<file path="src/rtl/fifo_rd_pkg.sv">
// Shared types and sizes for the FIFO read controller.
// Includes the buffer-state encoding, the transfer-counter width and the default data width.
package fifo_rd_pkg;

  localparam int unsigned CNT_WIDTH          = 16;
  localparam int unsigned DEFAULT_DATA_WIDTH = 32;

  // Encoding equals the number of buffered words.
  typedef enum logic [1:0] {
    EMPTY = 2'd0,
    ONE   = 2'd1,
    TWO   = 2'd2
  } buf_state_e;

endpackage

</file>
<file path="src/rtl/fifo_rd_skid.sv">
// Two-entry output buffer with head/tail registers.
// Pushes enter at the tail and pops leave from the head, so words stay in order.
module fifo_rd_skid
  import fifo_rd_pkg::*;
#(
  parameter int unsigned DATA_WIDTH = DEFAULT_DATA_WIDTH
) (
  input  logic                  clk,
  input  logic                  rst,
  input  logic                  i_push,
  input  logic [DATA_WIDTH-1:0] i_data,
  input  logic                  i_pop,
  output logic [DATA_WIDTH-1:0] o_data,
  output logic                  o_valid,
  output logic [1:0]            o_occ
);

  buf_state_e            r_state;
  logic [DATA_WIDTH-1:0] r_head;
  logic [DATA_WIDTH-1:0] r_tail;

  always_ff @(posedge clk) begin
    if (rst) begin
      r_state <= EMPTY;
      r_head  <= '0;
      r_tail  <= '0;
    end else begin
      case (r_state)
        EMPTY: begin
          if (i_push) begin
            r_head  <= i_data;
            r_state <= ONE;
          end
        end
        ONE: begin
          case ({i_push, i_pop})
            2'b11: r_head <= i_data;
            2'b10: begin
              r_tail  <= i_data;
              r_state <= TWO;
            end
            2'b01: r_state <= EMPTY;
            default: ;
          endcase
        end
        TWO: begin
          // The controller never pushes into a full buffer unless a pop frees a slot.
          if (i_pop) begin
            r_head <= r_tail;
            if (i_push) r_tail  <= i_data;
            else        r_state <= ONE;
          end
        end
        default: r_state <= EMPTY;
      endcase
    end
  end

  assign o_data  = r_head;
  assign o_valid = (r_state != EMPTY);
  assign o_occ   = 2'(r_state);

endmodule

</file>
<file path="src/rtl/fifo_rd_ctrl.sv">
// Reads a FIFO with one-cycle read latency and presents its words as a valid/ready stream.
// Defining FIFO_RD_CNT_EN adds the rd_count_o transfer counter.
module fifo_rd_ctrl
  import fifo_rd_pkg::*;
#(
  parameter int unsigned DATA_WIDTH = DEFAULT_DATA_WIDTH
) (
  input  logic                  clk,
  input  logic                  rst,
  input  logic                  empty_i,
  input  logic [DATA_WIDTH-1:0] data_i,
  output logic                  rd_cs_o,
  output logic                  rd_en_o,
  output logic [DATA_WIDTH-1:0] out_data_o,
  output logic                  out_valid_o,
  input  logic                  out_ready_i
`ifdef FIFO_RD_CNT_EN
  ,
  output logic [CNT_WIDTH-1:0]  rd_count_o
`endif
);

  logic       r_infl;
  logic [1:0] w_occ;
  logic [1:0] w_pending;
  logic       w_xfer;
  logic       w_rd;

  assign w_xfer    = out_valid_o && out_ready_i;
  assign w_pending = w_occ + {1'b0, r_infl};

  // Issue a read only when the word is guaranteed a buffer slot on arrival.
  assign w_rd    = !rst && !empty_i &&
                   ((w_pending < 2'd2) || ((w_pending == 2'd2) && w_xfer));
  assign rd_en_o = w_rd;
  assign rd_cs_o = w_rd;

  always_ff @(posedge clk) begin
    if (rst) r_infl <= 1'b0;
    else     r_infl <= w_rd;
  end

  fifo_rd_skid #(
    .DATA_WIDTH (DATA_WIDTH)
  ) u_skid (
    .clk     (clk),
    .rst     (rst),
    .i_push  (r_infl),
    .i_data  (data_i),
    .i_pop   (w_xfer),
    .o_data  (out_data_o),
    .o_valid (out_valid_o),
    .o_occ   (w_occ)
  );

`ifdef FIFO_RD_CNT_EN
  logic [CNT_WIDTH-1:0] r_rd_count;

  always_ff @(posedge clk) begin
    if (rst)         r_rd_count <= '0;
    else if (w_xfer) r_rd_count <= r_rd_count + CNT_WIDTH'(1);
  end

  assign rd_count_o = r_rd_count;
`endif

endmodule
</file>
<file path="config.mk">
export PLATFORM = ihp-sg13g2
export DESIGN_NAME = fifo_rd_ctrl
export DESIGN_NICKNAME = d
export VERILOG_FILES = /design/src/rtl/fifo_rd_pkg.sv /design/src/rtl/fifo_rd_skid.sv /design/src/rtl/fifo_rd_ctrl.sv
export SDC_FILE = /design/constraint.sdc
export NUM_CORES = 1
export LEC_CHECK = 0
export ABC_CLOCK_PERIOD_IN_PS = 1850
export BUFFER_PORTS_ARGS = -buffer_cell sg13g2_buf_2
export CORE_MARGIN = 25
export CORE_UTILIZATION = 56
export DETAILED_ROUTE_END_ITERATION = 8
export PLACE_DENSITY = 0.81
export SYNTH_ARGS = -nofsm -noshare
export SYNTH_HDL_FRONTEND = slang
export SYNTH_SLANG_ARGS = --single-unit
</file>
<file path="constraint.sdc">
create_clock -name clk -period 1.85 [get_ports clk]
set_clock_uncertainty 0.05 [all_clocks]
set_input_delay 0.185 -clock clk [delete_from_list [all_inputs] [get_ports clk]]
set_output_delay 0.185 -clock clk [all_outputs]
set_load 0.01 [all_outputs]
</file>
==> flow_metrics.py, run 1 <==
metrics = {
    "detailed_routing": {
        "drtIter0Drc": 201,
        "metal3_length_um": 4960,
        "wl_um": 11900,
        "antenna_left": 0,
        "drc": 0,
        "metal4_length_um": 49,
        "drt-metal2-wl_um": 6900,
        "dr.pass1.iters": 4,
        "via_per_inst": 5.00,
        "num_vias": 2641,
        "wl_per_cell_um": 22.6,
    },
    "cells_and_area": {
        "num-fill-cells": 559,
        "area_growth_syn_to_layout_pct": 22.4,
        "num_antenna_cells": 0,
        "layout_commonest_cell": "buf_2",
        "drive_above_1_share_pct": 29.0,
        "instances_no_fill": 528,
        "layout_common_cells": "76 x buf_2, 71 x nor2b_1, 67 x dfrbpq_1, 67 x tiehi, 65 x mux2_1",
        "final_area_um2": 8330,
        "nets": 553,
    },
    "placed_design": {
        "dp_hpwl_um": 9440,
        "place_area_um2": 7850,
        "post-place-cells": 497,
        "gp_congestion": 0.516,
        "io_buffer_count": 70,
    },
    "sta": {
        "drv_fanout": 1,
        "slew_headroom_pct": 88.6,
        "slew_violations": 0,
        "post-route-period-util_pct": 78.9,
        "fin_crit_ns": 1.46,
        "hold_viol_final": 0,
        "fin_setup_tns_ns": 0,
        "holdWs_ns": 0.0657,
        "finalSetupViolCount": 0,
        "worst_slew_pin_slew_ns": 0.286,
        "rsz0062_at_grt": "false",
        "clock.fmax_mhz": 685,
    },
    "yosys": {
        "syn_area_um2": 6800,
        "synthDistinctLibCells": 23,
        "avgSynthCellArea_um2": 19.7,
        "yosys_warnings": 1,
        "ys_seq_elements": 67,
        "postSynthCellCount": 346,
        "ys_top_cells_by_area": "dfrbpq_1 48%, mux2_1 17%, nor2b_1 9.5%, nor3_2 7.4%, nor2b_2 5.0%",
        "synth_top_area_share_pct": 48.3,
        "ys_seq_area_share_pct": 48.3,
        "yosysTopAreaCell": "dfrbpq_1",
    },
    "die": {
        "boundaryPins": 71,
        "start_util_pct": 58.7,
        "die_h_um": 160,
        "die_area_um2": 25700,
        "die_x_um": 160,
        "core_area_um2": 11600,
        "taps": 0,
        "rows": 28,
    },
    "clock_tree": {
        "cts_resized": 0,
        "cts_buffers": 17,
        "cts_htree_levels": 4,
        "postCtsSetupRepairBufs": 0,
        "cts_sinks": 67,
        "clk_latency_ns": 0.34,
        "clkTransAtPathRegs_ns": 0.03,
        "clockRootBuffer": "buf_4",
        "clk_path_buf_depth": 2,
        "cts_tree": "done",
        "cts_hold_buf": 1,
    },
    "pwr": {
        "ir_drop_v": 0.00428,
        "p_sw_share_pct": 17.9,
        "p_int_mw": 2.92,
        "power_frac_clock_pct": 30.9,
        "power_switching_uw": 636,
        "p_per_area_nw_per_um2": 427,
        "p_leak_nw": 250,
        "sequentialPowerShare_pct": 58.6,
        "pwr-share-comb_pct": 10.5,
    },
    "setup_path": {
        "crit_path_start": "u_skid.o_occ[1]$_SDFFE_PP0P_",
        "worst-endpoint-arrival_ns": 1.22,
        "reg2reg_depth": 6,
        "worstSetupPathType": "reg -> out",
        "worst_setup_path_end_kind": "primary output",
        "crit_path_max_fanout": 7,
        "reg2reg_slack_ns": 0.41,
        "crit_required_ns": 1.62,
        "r2r_end": "u_skid.o_data[31]$_SDFFE_PP0P_",
        "r2r-start": "u_skid.o_occ[1]$_SDFFE_PP0P_",
        "cp-start-kind": "flop",
    },
    "min_path": {
        "hold_depth": 3,
        "hp-class": "in -> reg",
        "worstHoldStart": "data_i[26]",
        "hold_end": "u_skid.r_tail[26]$_SDFFE_PP0P_",
    },
    "global_routing": {
        "grt_pass1_wl_um": 19100,
        "grt_pass1_vias": 2912,
        "grt.overflow.total": 0,
        "grt_start_max_net_pins": 17,
        "grt_usage_pct": 6.64,
        "antenna_found_initial": 0,
    },
    "run_status": {
        "outcome": "finished with violations",
        "violations": "fanout limit",
    },
    "flow_run": {
        "maxCapViolCount": 0,
    },
}
==> state kept, by name (all words and copies together) (netlist names) <==
signal,cells
r_infl,1
u_skid.o_data,32
u_skid.o_occ,2
u_skid.r_tail,32
==> how the worst max path moves through the flow <==
stage | endpoint | cells past startpoint
floorplan | rd_en_o | 6
global placement | u_skid.o_data[2]$_SDFFE_PP0P_ | 6
global route | rd_cs_o | 5
detailed placement | u_skid.o_data[31]$_SDFFE_PP0P_ | 6
CTS | rd_en_o | 5
finish | rd_en_o | 5
==> power groups by stage <==
| stage | clock, mW | combinational (mW) | sequential (mW) |
|---|---|---|---|
| after floorplan | 0 | 0.261 | 2.11 |
| after global placement | 0 | 0.363 | 2.10 |
| after detailed placement | 0 | 0.375 | 2.11 |
| after CTS | 1.12 | 0.379 | 2.09 |
| after global routing | 1.20 | 0.416 | 2.09 |
| final | 1.10 | 0.375 | 2.09 |
==> worst max-delay path, stage by stage (launching register included) <==
cell      delay [ns]
dfrbpq_1        0.26
nand2b_1        0.14
o21ai_1         0.07
and2_1          0.10
nor4_1          0.19
buf_2           0.14
==> synth_stat cells, drive strengths merged <==
cell type	n
tiehi	1
and2	1
buf	26
nand3	1
o21ai	3
mux2	65
nor2b	98
inv	3
nand2	2
a22oi	2
a21oi	1
nor4	2
nand3b	1
nor3	32
dfrbpq	67
nor2	36
nand2b	5
==> kinds of logic after synthesis <==
kind of cell	synth area share [%]
AO/OA/AOI/OAI	0.932
multiplexers	17.3
AND/OR/NAND/NOR	27.6
flip-flops	48.3
other	0.107
buffers and inverters	5.79
==> metrics by stage <==
stage	power [mW]	utilization, %	setup slack (ns)
floorplan	2.37	-	0.691
global placement	2.47	67.8	0.486
detailed placement	2.48	67.8	0.418
CTS	3.59	71.9	0.385
global route	3.71	71.9	0.211
finish	3.56	71.9	0.391
==> cell type report <==
type,count,area (um2),area share (%)
inverter,3,18.1,0.218
clock buffer,17,392,4.71
timing repair buffer,112,960,11.5
sequential,67,3280,39.4
multi-input combinational,249,3120,37.5
clock inverter,13,70.8,0.850
tie,67,486,5.84
==> routing by layer <==
metal   GRT usage (%)  share of wire (%)
Metal4              0               0.41
Metal2           17.7                 58
Metal3           9.76                 42
Metal5              0                  0
(Power assumes the default switching activity.)
==> run 2: changes to the inputs <==
Settings changed: ABC_CLOCK_PERIOD_IN_PS 1850 to 1300, CORE_UTILIZATION 56 to 51, PLACE_DENSITY 0.81 to 0.78.
Clock period 1.85 ns to 1.3 ns, I/O delays scaled along.
==> run 2 against run 1 <==
  * The flow finishes with violations (fanout limit, setup timing)
  * Utilization down 6.0 points
  * Global-route usage down 0.28 points
  * Via count up 3.9%
  * Design area up 2.9%
  * First-iteration DRC count down 42%
  * Flip-flop and latch count unchanged
  * Highest routed layer unchanged
==> flow_metrics.py, run 2 (synthesis gave the netlist of run 1 again) <==
metrics = {
    "run_status": {
        "outcome": "finished with violations",
        "violations": "fanout limit, setup timing",
    },
    "setup_path": {
        "slowest_stage": "dfrbpq_2",
        "cp-start-kind": "flop",
        "r2r-start": "u_skid.o_occ[1]$_SDFFE_PP0P_",
        "crit_required_ns": 1.12,
        "r2r_end": "u_skid.o_data[0]$_SDFFE_PP0P_",
        "worst_setup_path_end_kind": "primary output",
        "worst-endpoint-arrival_ns": 1.13,
        "cpPeakStageDelay_ns": 0.22,
        "worstPathCellList": "nand2b_2 -> o21ai_1 -> and2_2 -> nor4_2 -> buf_2",
        "worstSetupPathType": "reg -> out",
        "crit_path_max_fanout": 7,
        "reg2reg_slack_ns": 0.11,
        "reg2reg_depth": 6,
    },
    "clock_tree": {
        "cts_sinks": 67,
        "cts_tree": "done",
        "clk_path_buf_depth": 2,
        "cts_htree_levels": 4,
        "clockRootBuffer": "buf_4",
        "cts_buffers": 17,
        "clk_latency_ns": 0.33,
        "clkTransAtPathRegs_ns": 0.03,
    },
    "sta": {
        "worst_slew_pin_slew_ns": 0.240,
        "post-route-period-util_pct": 101,
        "fin_crit_ns": 1.31,
        "drv_fanout": 1,
        "rsz0062_at_grt": "true",
        "clock.fmax_mhz": 761,
        "slew_violations": 0,
        "slew_headroom_pct": 90.4,
        "finalSetupViolCount": 2,
        "hold_viol_final": 0,
        "fin_ws_ns": -0.0146,
    },
    "cells_and_area": {
        "final_area_um2": 8570,
        "layout_common_cells": "80 x buf_2, 71 x nor2b_1, 67 x tiehi",
        "num_antenna_cells": 0,
        "area_growth_syn_to_layout_pct": 26.0,
        "nets": 568,
        "layout_commonest_cell": "buf_2",
        "drive_above_1_share_pct": 30.9,
    },
    "global_routing": {
        "grt_start_max_net_pins": 17,
        "grt_usage_pct": 6.36,
        "antenna_found_initial": 0,
        "grt.overflow.total": 0,
        "grt_pass1_wl_um": 19300,
        "grt_pass1_vias": 3057,
    },
    "min_path": {
        "hp-class": "in -> reg",
        "worstHoldStart": "data_i[26]",
        "hold_depth": 3,
        "hold_end": "u_skid.r_tail[26]$_SDFFE_PP0P_",
    },
    "detailed_routing": {
        "via_per_inst": 5.05,
        "dr.pass1.iters": 7,
        "wl_um": 12300,
        "num_vias": 2743,
        "drt-metal2-wl_um": 7000,
        "metal4_length_um": 129,
        "drc": 0,
        "antenna_left": 0,
        "wl_per_cell_um": 22.7,
        "routed.top_layer": "Metal4",
        "drtIter0Drc": 116,
        "metal3_length_um": 5170,
    },
    "pwr": {
        "power_frac_clock_pct": 30.5,
        "p_sw_share_pct": 17.7,
        "pwr-share-comb_pct": 11.0,
        "p_int_mw": 4.18,
        "p_leak_nw": 333,
        "p_per_area_nw_per_um2": 592,
        "power_switching_uw": 897,
        "ir_drop_v": 0.0143,
        "sequentialPowerShare_pct": 58.5,
    },
    "placed_design": {
        "gp_congestion": 0.505,
        "io_buffer_count": 70,
        "place_area_um2": 7890,
        "dp_hpwl_um": 9600,
        "place_ws_ns": 0.0486,
    },
    "die": {
        "core_area_um2": 13000,
        "start_util_pct": 52.3,
        "taps": 0,
        "die_x_um": 165,
        "die_area_um2": 27400,
        "boundaryPins": 71,
        "rows": 30,
        "die_h_um": 165,
    },
    "flow_run": {
        "maxCapViolCount": 0,
    },
}
==> run 2: metrics by stage <==
step	power (mW)	hold WS (ns)	setup TNS (ns)	utilization, %	instances
final	5.08	0.0220	-0.0274	65.9	543
after detailed placement	3.53	0.214	0	60.7	499
after CTS	5.09	0.00296	0	64.6	531
after floorplan	3.38	0.141	0	-	412
after global routing	5.28	0.000478	-0.217	65.9	543
after global placement	3.51	0.211	0	60.7	499
==> run 2: critical path: cells and delay by family (launching register included) <==
kind | cells | cell delay [ns]
simple gates | 3 | 0.39
buf+inv | 1 | 0.13
flops | 1 | 0.22
compound gates | 1 | 0.06
==> run 2: layer usage <==
layer / vias up / GRT usage, %
Metal1: 1509 / -
Metal2: 1207 / 16.4
Metal3: 27 / 9.82
Metal4: 0 / 0
Metal5: - / 0
==> run 2: worst max-delay path by stage <==
| stage | start | end | slack [ns] | cells after the start |
|---|---|---|---|---|
| floorplan | u_skid.o_occ[0]$_SDFFE_PP0P_ | rd_en_o | 0.20 | 6 |
| detailed placement | u_skid.o_occ[1]$_SDFFE_PP0P_ | u_skid.o_data[6]$_SDFFE_PP0P_ | 0.05 | 7 |
| global placement | u_skid.o_occ[1]$_SDFFE_PP0P_ | u_skid.o_data[14]$_SDFFE_PP0P_ | 0.11 | 6 |
| global route | u_skid.o_occ[1]$_SDFFE_PP0P_ | rd_cs_o | -0.10 | 6 |
| finish | u_skid.o_occ[1]$_SDFFE_PP0P_ | rd_cs_o | -0.01 | 5 |
| CTS | u_skid.o_occ[0]$_SDFFE_PP0P_ | rd_cs_o | 0.004 | 5 |
==> run 2: final cells by class <==
type / count / area (um2)
flip-flops and latches: 67 / 3290
fillers: 637 / 4440
clock buffers: 17 / 392
multi-input cells: 249 / 3140
inverters: 3 / 18.1
repair buffers: 127 / 1180
clock inverters: 13 / 70.8
tie cells: 67 / 486
==> run 2: timing repair <==
action                                 4_1_cts  5_1_grt
pin swaps                                    0        3
hold buffers                                 1        7
setup buffers                                1        5
setup endpoints to repair                    2       13
endpoints found under the hold margin        1        7
resized for setup                            4        6
==> run 2: power groups by stage <==
stage / clock network [mW] / logic, mW / registers (mW)
detailed placement: 0 / 0.538 / 3.00
global route: 1.68 / 0.619 / 2.98
finish: 1.55 / 0.558 / 2.97
global placement: 0 / 0.522 / 2.99
CTS: 1.58 / 0.544 / 2.97
floorplan: 0 / 0.372 / 3.01
==> run 3: changes to the inputs <==
Settings changed: ABC_CLOCK_PERIOD_IN_PS 1300 to 1400, CORE_UTILIZATION 51 to 56, PLACE_DENSITY 0.78 to 0.81.
Clock period 1.3 ns to 1.4 ns, I/O delays scaled along.
==> run 3 against run 2 <==
  * Clock power down 6%
  * Register-to-register slack improved by 0.04 ns
  * The run ends with fanout limit unresolved
  * Power decreased by 7.1%
  * Design area down 1.3%
  * Routed wire length is 6.5% lower
  * Combinational power shrank 9.7%
  * Flip-flop and latch count is the same
  * First-iteration DRC count is 25% higher
  * Largest power group unchanged
  * Sequential power decreased by 7.1%
  * Worst hold slack got worse by 0.0024 ns
  * Utilization is 7.2 points higher
  * Count of clock-buffer cells in the layout did not move
  * Highest routed layer unchanged
==> flow_metrics.py, run 3 (synthesis gave the netlist of run 1 again) <==
metrics = {
    "die": {
        "boundaryPins": 71,
        "die_x_um": 160,
        "rows": 28,
        "start_util_pct": 58.7,
        "die_h_um": 160,
        "die_area_um2": 25700,
        "taps": 0,
        "core_area_um2": 11600,
    },
    "clock_tree": {
        "cts_buffers": 17,
        "clk_path_buf_depth": 2,
        "cts_htree_levels": 4,
        "clkTransAtPathRegs_ns": 0.03,
        "clk_latency_ns": 0.33,
        "cts_tree": "done",
        "clockRootBuffer": "buf_4",
        "cts_sinks": 67,
    },
    "setup_path": {
        "worstPathCellList": "nand2b_1 -> buf_1 -> nor2b_1 -> nor4_2 -> buf_2",
        "crit_required_ns": 1.21,
        "cp-start-kind": "flop",
        "worst_setup_path_end_kind": "primary output",
        "cpPeakStageDelay_ns": 0.23,
        "slowest_stage": "dfrbpq_1",
        "worstSetupPathType": "reg -> out",
        "path_buf_inv": 2,
        "crit_family": "simple AND/OR/NAND/NOR gates",
        "worst-endpoint-arrival_ns": 1.08,
        "crit_path_max_fanout": 5,
    },
    "cells_and_area": {
        "layout_common_cells": "80 x buf_2, 71 x nor2b_1, 67 x tiehi",
        "num_antenna_cells": 0,
        "drive_above_1_share_pct": 30.7,
        "num-fill-cells": 553,
        "layout_commonest_cell": "buf_2",
        "final_area_um2": 8460,
        "nets": 559,
        "final_core_util_pct": 73.0,
        "area_growth_syn_to_layout_pct": 24.3,
    },
    "global_routing": {
        "antenna_found_initial": 0,
        "grt_start_max_net_pins": 17,
        "grt_pass1_wl_um": 18600,
        "grt_pass1_vias": 3068,
        "grt_usage_pct": 6.37,
        "grt.overflow.total": 0,
    },
    "sta": {
        "hold_viol_final": 0,
        "slew_violations": 0,
        "finalSetupViolCount": 0,
        "worst_slew_pin_slew_ns": 0.245,
        "clock.fmax_mhz": 788,
        "fin_crit_ns": 1.27,
        "slew_headroom_pct": 90.2,
        "rsz0062_at_grt": "false",
        "post-route-period-util_pct": 90.7,
        "drv_fanout": 1,
        "fin_setup_tns_ns": 0,
    },
    "pwr": {
        "ir_drop_v": 0.00752,
        "sequentialPowerShare_pct": 58.4,
        "p_per_area_nw_per_um2": 558,
        "p_leak_nw": 246,
        "pwr-share-comb_pct": 10.7,
        "power_frac_clock_pct": 30.9,
        "finalPower_mw": 4.72,
        "p_int_mw": 3.87,
        "power_switching_uw": 843,
        "p_sw_share_pct": 17.9,
    },
    "run_status": {
        "outcome": "finished with violations",
        "violations": "fanout limit",
    },
    "placed_design": {
        "dp_hpwl_um": 8910,
        "place_area_um2": 7890,
        "io_buffer_count": 70,
        "gp_congestion": 0.515,
    },
    "detailed_routing": {
        "drtIter0Drc": 145,
        "metal4_length_um": 116,
        "wl_um": 11500,
        "drc": 0,
        "via_per_inst": 5.04,
        "metal3_length_um": 5070,
        "antenna_left": 0,
        "wl_per_cell_um": 21.5,
        "dr.pass1.iters": 4,
        "drt-metal2-wl_um": 6310,
        "num_vias": 2693,
    },
    "flow_run": {
        "maxCapViolCount": 0,
    },
    "min_path": {
        "hp-class": "in -> reg",
    },
}
run 3: stage by stage:
step	worst slack (ns)	std cells	hold slack, ns
final	0.131	534	0.0196
after CTS	0.0326	531	0.00664
after detailed placement	0.166	498	0.223
after floorplan	0.286	412	0.151
after global placement	0.218	497	0.221
after global routing	0.00582	534	0.00254
run 3: power groups by stage:
| stage | Sequential [mW] | Combinational (mW) | Clock, mW |
|---|---|---|---|
| floorplan | 2.79 | 0.345 | 0 |
| global placement | 2.78 | 0.487 | 0 |
| detailed placement | 2.78 | 0.498 | 0 |
| CTS | 2.76 | 0.504 | 1.48 |
| global route | 2.76 | 0.558 | 1.57 |
| finish | 2.76 | 0.504 | 1.46 |
run 3: final timing paths:
kind                                 startpoint                              to  slack (ns)  cells past startpoint
hold reg to reg   u_skid.o_data[8]$_SDFFE_PP0P_   u_skid.o_data[8]$_SDFFE_PP0P_        0.26                      2
hold / removal                       data_i[16]  u_skid.r_tail[16]$_SDFFE_PP0P_        0.02                      3
setup reg to reg   u_skid.o_occ[1]$_SDFFE_PP0P_  u_skid.r_tail[13]$_SDFFE_PP0P_        0.15                      7
setup / recovery   u_skid.o_occ[0]$_SDFFE_PP0P_                         rd_en_o        0.13                      5
run 3: area by class of cell:
| class | instances | area, um2 | share of cell area, % |
|---|---|---|---|
| clock buffers | 17 | 392 | 4.63 |
| clock inverters | 13 | 70.8 | 0.837 |
| inverters | 3 | 18.1 | 0.215 |
| multi-input cells | 249 | 3140 | 37.1 |
| flip-flops and latches | 67 | 3290 | 38.9 |
| tie cells | 67 | 486 | 5.75 |
| repair buffers | 118 | 1070 | 12.6 |
run 3: layer usage:
| layer | GRT usage (%) | part of all wire (%) | up-vias |
|---|---|---|---|
| Metal1 | - | - | 1490 |
| Metal2 | 16.1 | 55 | 1170 |
| Metal3 | 10.0 | 44 | 33 |
| Metal4 | 0 | 1.0 | 0 |
| Metal5 | 0 | 0 | - |
run 3: timing repair:
action | 4_1_cts | 5_1_grt
hold buffers | 2 | 1
setup buffers | 1 | 2
hold endpoints to repair | 2 | 1
resized for setup | 1 | 3
pin swaps | 0 | 1
cloned | 0 | 0
endpoints found under the setup margin | 2 | 2
run 3: tightest hold or removal path, delay by kind of cell:
| kind | cells | cell delay (ns) |
|---|---|---|
| simple gates | 1 | 0.07 |
| buf+inv | 1 | 0.06 |
| mux | 1 | 0.10 |
